--- config.mk ---
export PLATFORM = asap7
export DESIGN_NAME = mem_arbiter
export DESIGN_NICKNAME = d
export VERILOG_FILES = /design/src/rtl/mem_arb_pkg.sv /design/src/rtl/arb_port_resp.sv /design/src/rtl/mem_arbiter.sv
export SDC_FILE = /design/constraint.sdc
export NUM_CORES = 1
export LEC_CHECK = 0
export ABC_AREA = 0
export BUFFER_PORTS_ARGS = -buffer_cell BUFx4_ASAP7_75t_R
export CAP_MARGIN = 20
export CORE_AREA = 1 1 12.2 12.4
export CORNER = TC
export DETAILED_ROUTE_END_ITERATION = 12
export DIE_AREA = 0 0 13.2 13.4
export HOLD_SLACK_MARGIN = 15.0
export PLACE_DENSITY = 0.92
export SYNTH_ARGS = -nofsm -noshare
export SYNTH_HDL_FRONTEND = slang
export SYNTH_SLANG_ARGS = --single-unit
--- constraint.sdc ---
# times in ps, capacitances in fF
create_clock -name clk -period 595 [get_ports clk]
set_input_delay 119 -clock clk [delete_from_list [all_inputs] [get_ports clk]]
set_output_delay 119 -clock clk [all_outputs]
set_load 1 [all_outputs]
--- src/rtl/mem_arb_pkg.sv ---
// Shared types and constants for the two-port memory arbiter.
package mem_arb_pkg;

   typedef enum logic [1:0] {
      IDLE  = 2'd0,
      OWN_C = 2'd1,
      OWN_L = 2'd2
   } arb_state_t;

   typedef enum logic {
      PORT_C = 1'b0,
      PORT_L = 1'b1
   } port_t;

   localparam int unsigned DEFAULT_MAX_HOLD = 16;

   // Width of the hold counter: it only ever has to reach MAX_HOLD-1.
   function automatic int unsigned hold_width(input int unsigned max_hold);
      return (max_hold < 2) ? 1 : $clog2(max_hold);
   endfunction

endpackage

--- src/rtl/arb_port_resp.sv ---
// Per-requester response path: captures read data on a granted read and
// produces the one-cycle rvalid pulse that follows it.
module arb_port_resp #(
   parameter int DATA_W = 32
) (
   input  logic              clk,
   input  logic              reset_n,
   input  logic              i_gnt,
   input  logic              i_we,
   input  logic [DATA_W-1:0] i_mem_rdata,
   output logic [DATA_W-1:0] o_rdata,
   output logic              o_rvalid
);

   logic              w_rd;
   logic              r_rvalid;
   logic [DATA_W-1:0] r_rdata;

   assign w_rd = i_gnt & ~i_we;

   // Register read data on granted reads; rdata holds between reads.
   always_ff @(posedge clk or negedge reset_n) begin
      if (!reset_n) begin
         r_rvalid <= 1'b0;
         r_rdata  <= '0;
      end else begin
         r_rvalid <= w_rd;
         if (w_rd) begin
            r_rdata <= i_mem_rdata;
         end
      end
   end

   assign o_rdata  = r_rdata;
   assign o_rvalid = r_rvalid;

endmodule

--- src/rtl/mem_arbiter.sv ---
// Round-robin arbiter sharing one memory port between the core (C) and the
// program loader (L), with an optional limit on back-to-back grants.
module mem_arbiter
   import mem_arb_pkg::*;
#(
   parameter int          ADDR_W   = 32,
   parameter int          DATA_W   = 32,
   parameter int unsigned MAX_HOLD = DEFAULT_MAX_HOLD
) (
   input  logic              clk,
   input  logic              reset_n,
   input  logic              c_req,
   input  logic              c_we,
   input  logic [ADDR_W-1:0] c_adr,
   input  logic [DATA_W-1:0] c_wdata,
   output logic              c_gnt,
   output logic [DATA_W-1:0] c_rdata,
   output logic              c_rvalid,
   input  logic              l_req,
   input  logic              l_we,
   input  logic [ADDR_W-1:0] l_adr,
   input  logic [DATA_W-1:0] l_wdata,
   output logic              l_gnt,
   output logic [DATA_W-1:0] l_rdata,
   output logic              l_rvalid,
   output logic [ADDR_W-1:0] mem_adr,
   output logic              mem_we,
   output logic [DATA_W-1:0] mem_wdata,
   input  logic [DATA_W-1:0] mem_rdata
);

   localparam int unsigned         HOLD_W    = hold_width(MAX_HOLD);
   localparam logic [HOLD_W-1:0]   HOLD_LAST = HOLD_W'((MAX_HOLD == 0) ? 0 : MAX_HOLD - 1);
   localparam logic [HOLD_W-1:0]   HOLD_ONE  = HOLD_W'(1);
   localparam logic [HOLD_W-1:0]   HOLD_SAT  = {HOLD_W{1'b1}};

   arb_state_t        r_state, w_state_next;
   port_t             r_last, w_last_next;
   logic [HOLD_W-1:0] r_hold_cnt, w_hold_next;
   logic              w_c_gnt, w_l_gnt;

   assign w_c_gnt = (r_state == OWN_C) & c_req;
   assign w_l_gnt = (r_state == OWN_L) & l_req;
   assign c_gnt   = w_c_gnt;
   assign l_gnt   = w_l_gnt;

   // Ownership state, tie-break memory and hold counter.
   always_ff @(posedge clk or negedge reset_n) begin
      if (!reset_n) begin
         r_state    <= IDLE;
         r_last     <= PORT_L;
         r_hold_cnt <= '0;
      end else begin
         r_state    <= w_state_next;
         r_last     <= w_last_next;
         r_hold_cnt <= w_hold_next;
      end
   end

   // Next owner: yield on idle owner, forced yield when the hold limit is hit.
   always_comb begin
      w_state_next = r_state;
      w_last_next  = r_last;
      w_hold_next  = r_hold_cnt;
      case (r_state)
         IDLE: begin
            if (c_req && l_req) begin
               w_state_next = (r_last == PORT_L) ? OWN_C : OWN_L;
            end else if (c_req) begin
               w_state_next = OWN_C;
            end else if (l_req) begin
               w_state_next = OWN_L;
            end
         end
         OWN_C: begin
            if (!c_req) begin
               w_state_next = l_req ? OWN_L : IDLE;
            end else if (l_req) begin
               if ((MAX_HOLD != 0) && (r_hold_cnt == HOLD_LAST)) begin
                  w_state_next = OWN_L;
               end else if (r_hold_cnt != HOLD_SAT) begin
                  w_hold_next = r_hold_cnt + HOLD_ONE;
               end
            end
         end
         OWN_L: begin
            if (!l_req) begin
               w_state_next = c_req ? OWN_C : IDLE;
            end else if (c_req) begin
               if ((MAX_HOLD != 0) && (r_hold_cnt == HOLD_LAST)) begin
                  w_state_next = OWN_C;
               end else if (r_hold_cnt != HOLD_SAT) begin
                  w_hold_next = r_hold_cnt + HOLD_ONE;
               end
            end
         end
         default: begin
            w_state_next = IDLE;
         end
      endcase
      // A fresh owner restarts its hold count and becomes the tie loser.
      if ((w_state_next == OWN_C) && (r_state != OWN_C)) begin
         w_last_next = PORT_C;
         w_hold_next = '0;
      end else if ((w_state_next == OWN_L) && (r_state != OWN_L)) begin
         w_last_next = PORT_L;
         w_hold_next = '0;
      end
   end

   // Memory port mux: only a granted requester reaches the memory.
   always_comb begin
      mem_adr   = '0;
      mem_we    = 1'b0;
      mem_wdata = '0;
      if (w_c_gnt) begin
         mem_adr   = c_adr;
         mem_we    = c_we;
         mem_wdata = c_wdata;
      end else if (w_l_gnt) begin
         mem_adr   = l_adr;
         mem_we    = l_we;
         mem_wdata = l_wdata;
      end
   end

   arb_port_resp #(.DATA_W(DATA_W)) u_resp_c (
      .clk         (clk),
      .reset_n     (reset_n),
      .i_gnt       (w_c_gnt),
      .i_we        (c_we),
      .i_mem_rdata (mem_rdata),
      .o_rdata     (c_rdata),
      .o_rvalid    (c_rvalid)
   );

   arb_port_resp #(.DATA_W(DATA_W)) u_resp_l (
      .clk         (clk),
      .reset_n     (reset_n),
      .i_gnt       (w_l_gnt),
      .i_we        (l_we),
      .i_mem_rdata (mem_rdata),
      .o_rdata     (l_rdata),
      .o_rvalid    (l_rvalid)
   );

endmodule

-- Word level (Yosys, flattened, before mapping)
Cells that the tools add are included.
Widths: inputs -> output; s select.
- $add $sub $neg: 1
- equality and inequality tests: 12
- multiplexer cells: 30
- bitwise gates (word level): 6
- reductions and logical operators: 7
- operator list (operator ; count):
    $mux 32 ; 4
    $mux 4 ; 8
    $mux 2 ; 11
    $ne 4x2->1 const B ; 4
    $pmux 4 s2 ; 1
    $pmux 2 s3 ; 1
    $mux 1 ; 5
    $reduce_and 5->1 ; 1
    $add 4x1->4 const B ; 1
    $and 1x1->1 ; 4
    $eq 2x1->1 const B ; 2
    $eq 2x2->1 const B ; 2
    $eq 4x4->1 const B ; 1
    $ne 4x4->1 const B ; 1
    $reduce_bool 4->1 ; 1
    $logic_and 1x1->1 ; 3
    $logic_not 2->1 ; 1
    $ne 2x1->1 const B ; 1
    $ne 2x2->1 const B ; 1
    $not 1->1 ; 2
    $reduce_bool 2->1 ; 1
- flip-flop bits (word level): 73
- input bits: 166
- output and inout bits: 133
- logic and storage cells: 63

-- Logic depth before layout (Yosys ltp)
Gate-level depths: netlist of the first run.
- depth in word-level cells: 9
- mapped depth: 7

-- Cells and area by module
From an unflattened synthesis of the first run, not the netlist that was laid out.
- cells, all modules: 422
- area total of the unflattened synthesis: 60.653 µm²
- by module, submodules not included (module ; instances ; cells each ; area an instance (µm²) ; seq. area each (µm²)):
    arb_port_resp ; 2 ; 143 ; 21.301 ; 12.510
    mem_arbiter ; 1 ; 136 ; 18.050 ; 2.654

-- Worst setup path after synthesis of the first run
Ideal clock, no wire load.
- path kind: input -> output
- start: input port l_req
- end: output port mem_adr[13]
- arrival: 259.1 ps
- slack: 216.9 ps
- stages: 5
- path buffers: 3
- cells stage by stage: BUFx2 > AND3x1 > BUFx2 > BUFx2 > AO22x1
- cells in the longest elaborated chain, start to end: 3
- RTL lines (element ; line ; text):
    start: declaration ; mem_arbiter.sv:19 ; input logic l_req,
    $and 1x1->1 ; mem_arbiter.sv:43 ; assign w_l_gnt = (r_state == OWN_L) & l_req;
    $mux 32 ; mem_arbiter.sv:120 ; end else if (w_l_gnt) begin
    $mux 32 ; mem_arbiter.sv:116 ; if (w_c_gnt) begin
    end: declaration ; mem_arbiter.sv:26 ; output logic [ADDR_W-1:0] mem_adr,
No other way between the ends.

-- Final worst setup path of the first run
- start: register r_state[0]
- end: output port mem_adr[20]
- cells in the longest elaborated chain, start to end: 4
- RTL lines (element ; line ; text):
    start: declaration ; mem_arbiter.sv:37 ; arb_state_t r_state, w_state_next;
    start signal: assignment ; mem_arbiter.sv:54 ; r_state <= w_state_next;
    $eq 2x2->1 ; mem_arbiter.sv:43 ;
    $and 1x1->1 ; mem_arbiter.sv:43 ;
    $mux 32 ; mem_arbiter.sv:120 ;
    $mux 32 (*) ; mem_arbiter.sv:116 ;
Every way passes the cells marked *; elsewhere a longest branch is shown, timed or not.

==> flow_summary.json, run 1 <==
{
  "status": "finished clean",
  "synth_flop_cell": "DFFASRHQNx1",
  "max_slew_margin": 0.399,
  "ys_ff_latch": 73,
  "peakVddDrop_mv": 4.05,
  "yosys-top-cells-count": "73 x DFFASRHQNx1, 73 x INVx1, 65 x AO22x1",
  "gp_congestion": 0.674,
  "crit_arrival_ps": 377,
  "via_count": 5531,
  "yosys.area.top_type": "DFFASRHQNx1",
  "hpwl_um": 1560,
  "initial_core_util": 0.477,
  "grt_pass1_vias": 5507,
  "drive_gt1_frac": 0.514,
  "ys_seq_area_frac": 0.472,
  "worstPathMaxFanout": 66,
  "cts_sinks": 73,
  "max_freq_mhz": 2020,
  "rsz0062_at_grt": "no",
  "synthArstFlopShare": 1.00,
  "postCtsSetupBuffers": 0,
  "path_cells": "INVx2 -> AND3x1 -> BUFx3 -> AO22x1 -> BUFx4",
  "tns_ps": 0,
  "reg2reg_to": "u_resp_c.o_rdata[12]",
  "nFillCells": 612,
  "p_total_uw": 632,
  "coreArea_um2": 123,
  "power_density_mw_per_mm2": 6780,
  "die_y_um": 13.4,
  "postSynthCellCount": 412,
  "dieArea_um2": 177,
  "die_w_um": 13.2,
  "wl_per_cell_um": 2.23,
  "firstDrtPassIters": 4,
  "hold_slack_ps": 60.7,
  "grt_start_max_net_pins": 74,
  "synth.distinct_cells": 32,
  "ctsHtreeMaxLevel": 3,
  "synth.avg_cell_area_um2": 0.142,
  "groute.usage.overall": 0.128,
  "routed_wl_um": 1900,
  "min_period_ps": 496,
  "ant_nets": 0,
  "min_to": "r_hold_cnt[3]",
  "synth_area_leaders": "DFFASRHQNx1 47%, AO22x1 15%, INVx1 5.4%",
  "drv_cap": 0,
  "yosysWarnings": 1,
  "rr_worst_depth": 4,
  "cts_repair_resize_count": 0,
  "netlist_area_um2": 58.7,
  "cts_hold_buffers": 0,
  "hold_viol_final": 0,
  "crit_required_ps": 476,
  "crit_family": "buffers and inverters",
  "cp-end-kind": "primary output",
  "hold_path.startpoint": "r_hold_cnt[3]",
  "clk_pin_slew_ps": 22,
  "synth_top_area_frac": 0.472,
  "fin_crit_sh": 0.834,
  "num_rows": 41,
  "post-route-cell-area_um2": 93.2,
  "setup-violations-final": 0,
  "areaGrowthSynthToFinish_pct": 58.8,
  "timing.critical_path.buf_inv": 3,
  "cp_slowest_stage_delay_ps": 99,
  "r2r_start": "r_state[1]",
  "gr-total-overflow": 0,
  "path_class": "reg -> out",
  "diodes": 0,
  "rrSetupSlack_ps": 235,
  "cts_buffer_depth": 2,
  "nets": 930,
  "slowest_stage": "DFFASRHQNx1",
  "cts_root_buffer": "BUFx4",
  "placed_cell_area_um2": 91.8,
  "io_pins": 299,
  "cellLeakagePower_nw": 76.4,
  "drc": 0,
  "grt_pass1_wl_um": 2840,
  "worstMarginPinSlew_ps": 192,
  "finClkSkew_ps": 3.49,
  "slew_viol_final": 0,
  "cts_buffers": 9,
  "hp-class": "reg -> reg",
  "insertion_delay_ps": 62,
  "holdPathStages": 1,
  "cts_tree": "done",
  "vias_per_cell": 6.51,
  "io_buffers": 298,
  "drt_iter0_markers": 109,
  "critPathLaunchType": "flip-flop"
}
-- cell type report --
type,instances,area (um2),share of cell area
timing repair buffer,301,30.7,0.329
sequential,73,27.7,0.297
multi-input combinational,229,24.3,0.261
inverter,77,3.50,0.0376
tie,73,3.19,0.0343
tap,82,2.39,0.0257
clock buffer,10,0.991,0.0106
clock inverter,5,0.394,0.00423
-- flip-flops by register name (all words and copies together) (netlist names) --
signal,flops
r_state,2
u_resp_c.o_rdata,32
u_resp_l.o_rdata,32
r_hold_cnt,4
r_last,1
u_resp_c.o_rvalid,1
u_resp_l.o_rvalid,1
-- logic make-up after synthesis --
family,Yosys count,share of synthesized area
XOR/XNOR,3,0.00845
flip-flops,73,0.472
AND/OR/NAND/NOR,88,0.137
buffers and inverters,109,0.113
AO/OA/AOI/OAI,138,0.270
other,1,0.000745
-- metrics by stage --
step	utilization	std cells	setup WS, ps
final	0.757	850	99.0
after CTS	0.757	850	111
after floorplan	-	484	217
after global routing	0.757	850	88.3
after detailed placement	0.745	835	166
after global placement	0.745	835	167
-- metal layers --
layer	wire length [um]	track usage	up-vias
M6	0	0	0
M2	564	0.244	2774
M7	0	0	-
M1	-	-	2000
M4	301	0.0877	207
M3	808	0.225	550
M5	220	0.0841	0
-- worst max path at each step --
stage	from	endpoint	slack (ps)	cells after the start
2_1_floorplan	l_req	mem_adr[13]	217	5
3_3_place_gp	c_req	mem_adr[20]	167	5
3_5_place_dp	c_req	mem_adr[20]	166	5
4_1_cts	r_state[0]	mem_adr[20]	111	5
5_1_grt	r_state[0]	mem_adr[20]	88	5
6_report	r_state[0]	mem_adr[20]	99	5
-- report_power, final --
part	switching, mW	internal, mW
combinational	0.112	0.204
clock	0.0516	0.0326
sequential	0.0290	0.203
total	0.193	0.439
-- layout by cell type (no fill, tap or decap), drive strengths merged, types with 2 or more instances in the layout --
| master | Yosys | layout |
|---|---|---|
| AND3 | 4 | 4 |
| BUF | 32 | 311 |
| AND2 | 36 | 36 |
| DFFASRHQN | 73 | 73 |
| NAND2 | 3 | 3 |
| XNOR2 | 2 | 2 |
| OR4 | 2 | 2 |
| OR5 | 3 | 3 |
| AO22 | 65 | 65 |
| OA21 | 3 | 3 |
| OR3 | 3 | 3 |
| NOR2 | 29 | 29 |
| INV | 77 | 82 |
| AND4 | 6 | 6 |
| TIEHI | 1 | 73 |
| AO21 | 63 | 63 |
| AOI21 | 3 | 3 |
(Power assumes the default switching activity.)
==> run 2: changes to the inputs <==
Settings changed: ABC_AREA 0 to 1, CORE_AREA 1 1 12.2 12.4 to 1 1 12.7 12.9, DIE_AREA 0 0 13.2 13.4 to 0 0 13.7 13.9, PLACE_DENSITY 0.92 to 0.88.
Clock period 595 ps to 500 ps, I/O delays scaled along.
==> run 2 against run 1 <==
Against the previous run: clock power up 47%; largest power group unchanged; combinational power up 87%; non-clock buffer count increased by 3; cell count rose by 2.9%; final area grew 2.3%; worst setup slack got worse by 85 ps; critical path type unchanged; sequential power up 34%; synthesized cell count grew 6.3%; register-to-register slack got worse by 170 ps; via count rose by 9.3%; routed wire length is 7.8% higher.
==> flow_summary.json, run 2 <==
{
  "crit_arrival_ps": 386,
  "via_count": 6044,
  "yosys.area.top_type": "DFFASRHQNx1",
  "cellLeakagePower_nw": 82.1,
  "netlist_area_um2": 60.4,
  "io_buffers": 298,
  "peakVddDrop_mv": 4.41,
  "grt_start_max_net_pins": 74,
  "groute.usage.overall": 0.129,
  "setup-violations-final": 0,
  "areaGrowthSynthToFinish_pct": 57.7,
  "hold_viol_final": 0,
  "drive_gt1_frac": 0.516,
  "yosys-top-cells-count": "74 x INVx1, 73 x DFFASRHQNx1, 65 x AND3x1, 65 x AO32x1, 60 x AO21x2",
  "drv_cap": 0,
  "grt_pass1_vias": 5849,
  "synth_compound_area_frac": 0.259,
  "cp-end-kind": "primary output",
  "cts_root_buffer": "BUFx4",
  "num_rows": 43,
  "synth_comb_area_leader": "compound AO/OA/AOI/OAI gates",
  "fin_crit_sh": 0.972,
  "coreArea_um2": 135,
  "rr_worst_depth": 6,
  "initial_core_util": 0.446,
  "holdPathStages": 1,
  "pre_cts_slack_ps": 69.0,
  "synth_top_area_frac": 0.458,
  "ys_seq_area_frac": 0.458,
  "cts_repair_resize_count": 0,
  "cp_slowest_stage_delay_ps": 97,
  "gr-total-overflow": 0,
  "drt_iter0_markers": 156,
  "max_slew_margin": 0.392,
  "drc": 0,
  "worstMarginPinSlew_ps": 194,
  "timing.final.ws_setup_ps": 14.2,
  "cts_hold_buffers": 0,
  "synthSimpleGateAreaFrac": 0.152,
  "cts_tree": "done",
  "path_cells": "NAND2x2 -> NOR2x2 -> AO32x1 -> BUFx4",
  "grt_pass1_wl_um": 3110,
  "postCtsSetupBuffers": 0,
  "nets": 950,
  "worstPathMaxFanout": 67,
  "path_class": "reg -> out",
  "ys_ff_latch": 73,
  "routed_wl_um": 2040,
  "firstDrtPassIters": 4,
  "reg2reg_to": "u_resp_l.o_rdata[26]",
  "synth_fa_ha_area_frac": 0,
  "yosysWarnings": 1,
  "min_period_ps": 486,
  "finClkSkew_ps": 3.57,
  "slew_viol_final": 0,
  "power_density_mw_per_mm2": 10800,
  "ant_nets": 0,
  "hold_path.startpoint": "r_last",
  "clk_pin_slew_ps": 23,
  "dp_cells": 859,
  "insertion_delay_ps": 63,
  "vias_per_cell": 6.91,
  "tns_ps": 0,
  "io_pins": 299,
  "synth_flop_cell": "DFFASRHQNx1",
  "r2r_start": "r_state[0]",
  "max_freq_mhz": 2060,
  "crit_required_ps": 400,
  "post-route-cell-area_um2": 95.3,
  "wl_per_cell_um": 2.33,
  "cts_buffer_depth": 2,
  "final_cell_mix": "307 x BUFx4, 74 x INVx1, 73 x DFFASRHQNx1, 73 x TIEHIx1",
  "final_common_cell": "BUFx4",
  "dieArea_um2": 190,
  "final_cell_count_no_fill": 875,
  "diodes": 0,
  "synth.distinct_cells": 28,
  "cts_buffers": 9,
  "cts_sinks": 73,
  "synthXorXnorAreaFrac": 0.00796,
  "ctsHtreeMaxLevel": 3,
  "critPathLaunchType": "flip-flop",
  "synth_area_leaders": "DFFASRHQNx1 46%, AO32x1 13%, AO21x2 10%",
  "die_y_um": 13.9,
  "hp-class": "reg -> reg",
  "die_w_um": 13.7,
  "slowest_stage": "DFFASRHQNx1",
  "placed_cell_area_um2": 93.4,
  "rrSetupSlack_ps": 61,
  "synthMostInstantiatedCell": "INVx1",
  "synthArstFlopShare": 1.00,
  "synth.avg_cell_area_um2": 0.138,
  "gp_congestion": 0.699,
  "hpwl_um": 1650,
  "min_to": "r_last",
  "status": "finished clean",
  "postSynthCellCount": 438,
  "rsz0062_at_grt": "no"
}
[run 2: cell types whose count changed after synthesis, sizes merged, moves of 5 or more]
cell   previous run  this run
AO22             65         0
OAI21             1         9
AND4              6         0
AND2             36         4
AO32              0        65
NOR2             29        12
INV              77        82
BUF              32        41
NAND2             3        11
AND3              4        65
[run 2: cell type report]
class,instances,area (um2)
tie cells,73,3.19
fillers,639,40.1
flip-flops and latches,73,27.7
inverters,82,3.73
multi-input cells,241,25.3
clock inverters,3,0.248
clock buffers,13,1.65
repair buffers,304,31.0
well taps,86,2.51
[run 2: cells by family after synthesis]
group           after synthesis
compound gates              143
buf+inv                     123
simple gates                 95
flops                        73
xor+xnor                      3
other cells                   1
[run 2: report_power, final]
group	internal, mW	switching, mW
combinational	0.340	0.252
clock	0.0632	0.0612
sequential	0.280	0.0320
total	0.683	0.345
[run 2: layer usage]
metal  wire length, um  global-route usage
M3                 969               0.257
M4                 394              0.0964
M2                 541               0.229
M5                 136              0.0578
M6                   0                   0
M7                   0                   0
[run 2: critical path, delay by kind of cell (launching register included)]
| family | cells | cell delay, ps |
|---|---|---|
| buf+inv | 1 | 30 |
| flops | 1 | 97 |
| simple gates | 2 | 110 |
| compound gates | 1 | 68 |
[run 2: through the flow]
stage           util  hold slack, ps  total power [mW]
6_report       0.704            58.1              1.03
5_1_grt        0.704            59.6              1.06
4_1_cts        0.704            57.8              1.03
3_5_place_dp   0.690            58.6             0.909
3_3_place_gp   0.690            58.1             0.900
2_1_floorplan      -            56.1             0.645
[run 2: how the worst max path moves through the flow]
| stage | start | endpoint | cells after the start |
|---|---|---|---|
| after global routing | r_state[0] | mem_wdata[17] | 4 |
| after floorplan | r_state[1] | mem_wdata[10] | 6 |
| final | r_state[0] | mem_wdata[21] | 4 |
| after global placement | l_req | u_resp_l.o_rdata[1] | 7 |
| after detailed placement | l_req | u_resp_l.o_rdata[26] | 7 |
| after CTS | r_state[0] | mem_wdata[17] | 4 |
==> run 3: changes to the inputs <==
Settings changed: CORE_AREA 1 1 12.7 12.9 to 1 1 12.3 12.5, CTS_CLUSTER_DIAMETER set to 40, DIE_AREA 0 0 13.7 13.9 to 0 0 13.3 13.5, PLACE_DENSITY 0.88 to 0.93.
Clock period 500 ps to 583 ps, I/O delays scaled along.
==> run 3 against run 2 <==
Against the previous run: combinational power fell by 15%; die area fell by 5.7%; critical path depth rose by 1; critical endpoint is now mem_wdata[19].
==> flow_summary.json, run 3 (synthesis results as in run 2) <==
{
  "status": "finished clean",
  "coreArea_um2": 127,
  "dp_cells": 857,
  "cts_buffer_depth": 2,
  "worstPathMaxFanout": 66,
  "path_class": "reg -> out",
  "register_area_um2": 27.7,
  "die_y_um": 13.5,
  "placed_cell_area_um2": 93.4,
  "initial_core_util": 0.474,
  "p_int_uw": 570,
  "areaGrowthSynthToFinish_pct": 57.2,
  "nets": 950,
  "p_switching_uw": 298,
  "slew_viol_final": 0,
  "critPathLaunchType": "flip-flop",
  "drive_gt1_frac": 0.516,
  "fin_crit_sh": 0.875,
  "power_density_mw_per_mm2": 9140,
  "setup-violations-final": 0,
  "ctsHtreeMaxLevel": 3,
  "dieArea_um2": 180,
  "cts_root_buffer": "BUFx4",
  "cts_sinks": 73,
  "drt_iter0_markers": 219,
  "rsz0062_at_grt": "no",
  "max_freq_mhz": 1960,
  "drc": 0,
  "tns_ps": 0,
  "via_count": 6140,
  "finClkSkew_ps": 3.68,
  "grt_pass1_wl_um": 3070,
  "cp-end-kind": "primary output",
  "p_clk_frac": 0.109,
  "diodes": 0,
  "nFillCells": 604,
  "final_util": 0.746,
  "hpwl_um": 1660,
  "multi_input_area_um2": 25.3,
  "p_sw_frac": 0.343,
  "drv_cap": 0,
  "cts_tree": "done",
  "power_frac_comb": 0.582,
  "gr-total-overflow": 0,
  "routed_wl_um": 2050,
  "grt_pass1_vias": 5852,
  "worstMarginPinSlew_ps": 222,
  "hp-class": "reg -> reg",
  "grt_start_max_net_pins": 74,
  "firstDrtPassIters": 4,
  "clk_pin_slew_ps": 24,
  "peakVddDrop_mv": 6.29,
  "ant_nets": 0,
  "io_buffers": 298,
  "max_slew_margin": 0.307,
  "final_cell_mix": "307 x BUFx4, 74 x INVx1, 73 x DFFASRHQNx1, 73 x TIEHIx1",
  "cellLeakagePower_nw": 81.8,
  "num_rows": 42,
  "final_common_cell": "BUFx4",
  "min_period_ps": 510,
  "post-route-cell-area_um2": 95.0,
  "rrSetupSlack_ps": 217,
  "die_w_um": 13.3,
  "hold_viol_final": 0,
  "vias_per_cell": 7.03,
  "crit_required_ps": 466,
  "crit_arrival_ps": 394,
  "cts_buffers": 9,
  "pre_cts_slack_ps": 141,
  "power_frac_seq": 0.309,
  "postCtsSetupBuffers": 0,
  "io_pins": 299,
  "wl_per_cell_um": 2.34,
  "gp_congestion": 0.691,
  "timing.final.ws_setup_ps": 72.7,
  "insertion_delay_ps": 63,
  "cts_repair_resize_count": 0,
  "groute.usage.overall": 0.137,
  "cts_hold_buffers": 0,
  "final_cell_count_no_fill": 873
}
-- run 3: changes by cell type in the layout (fill, tap and decap cells not counted), sizes merged --
cell,delta
BUF,-3
INV,+3
-- run 3: worst max-delay path: stages, from the launching register on --
cell	delay (ps)
DFFASRHQNx1	99
INVx2	21
NAND2x2	23
INVx2	69
AO32x1	66
BUFx4	30
-- run 3: power by group through the flow --
stage	Clock (mW)	Sequential (mW)	Combinational (mW)
detailed placement	0	0.273	0.505
floorplan	0	0.266	0.287
global route	0.0997	0.272	0.526
finish	0.0951	0.268	0.505
global placement	0	0.271	0.497
CTS	0.0954	0.269	0.507
-- run 3: through the flow --
| step | power [mW] | hold slack [ps] |
|---|---|---|
| after floorplan | 0.553 | 56.1 |
| after global placement | 0.768 | 58.3 |
| after detailed placement | 0.777 | 59.1 |
| after CTS | 0.871 | 58.4 |
| after global routing | 0.898 | 59.1 |
| final | 0.869 | 58.6 |
-- run 3: area by class of cell --
type | count | area share
timing repair buffer | 304 | 0.326
clock buffer | 10 | 0.0118
multi-input combinational | 241 | 0.267
inverter | 82 | 0.0393
clock inverter | 6 | 0.00522
tap | 84 | 0.0258
sequential | 73 | 0.291
tie | 73 | 0.0336
-- run 3: metal layers --
layer,wire (um),GRT usage
M2,540,0.238
M3,965,0.269
M4,371,0.102
M5,169,0.0692
M6,0,0
M7,0,0
-- run 3: worst paths after layout --
check	from	endpoint	cells past startpoint
min reg2reg	r_last	r_last	1
max in group asynchronous	reset_n	r_last	1
max	r_state[0]	mem_wdata[19]	5
max reg2reg	r_state[0]	r_hold_cnt[1]	8
min in group asynchronous	reset_n	u_resp_c.o_rdata[1]	1
min	r_last	r_last	1
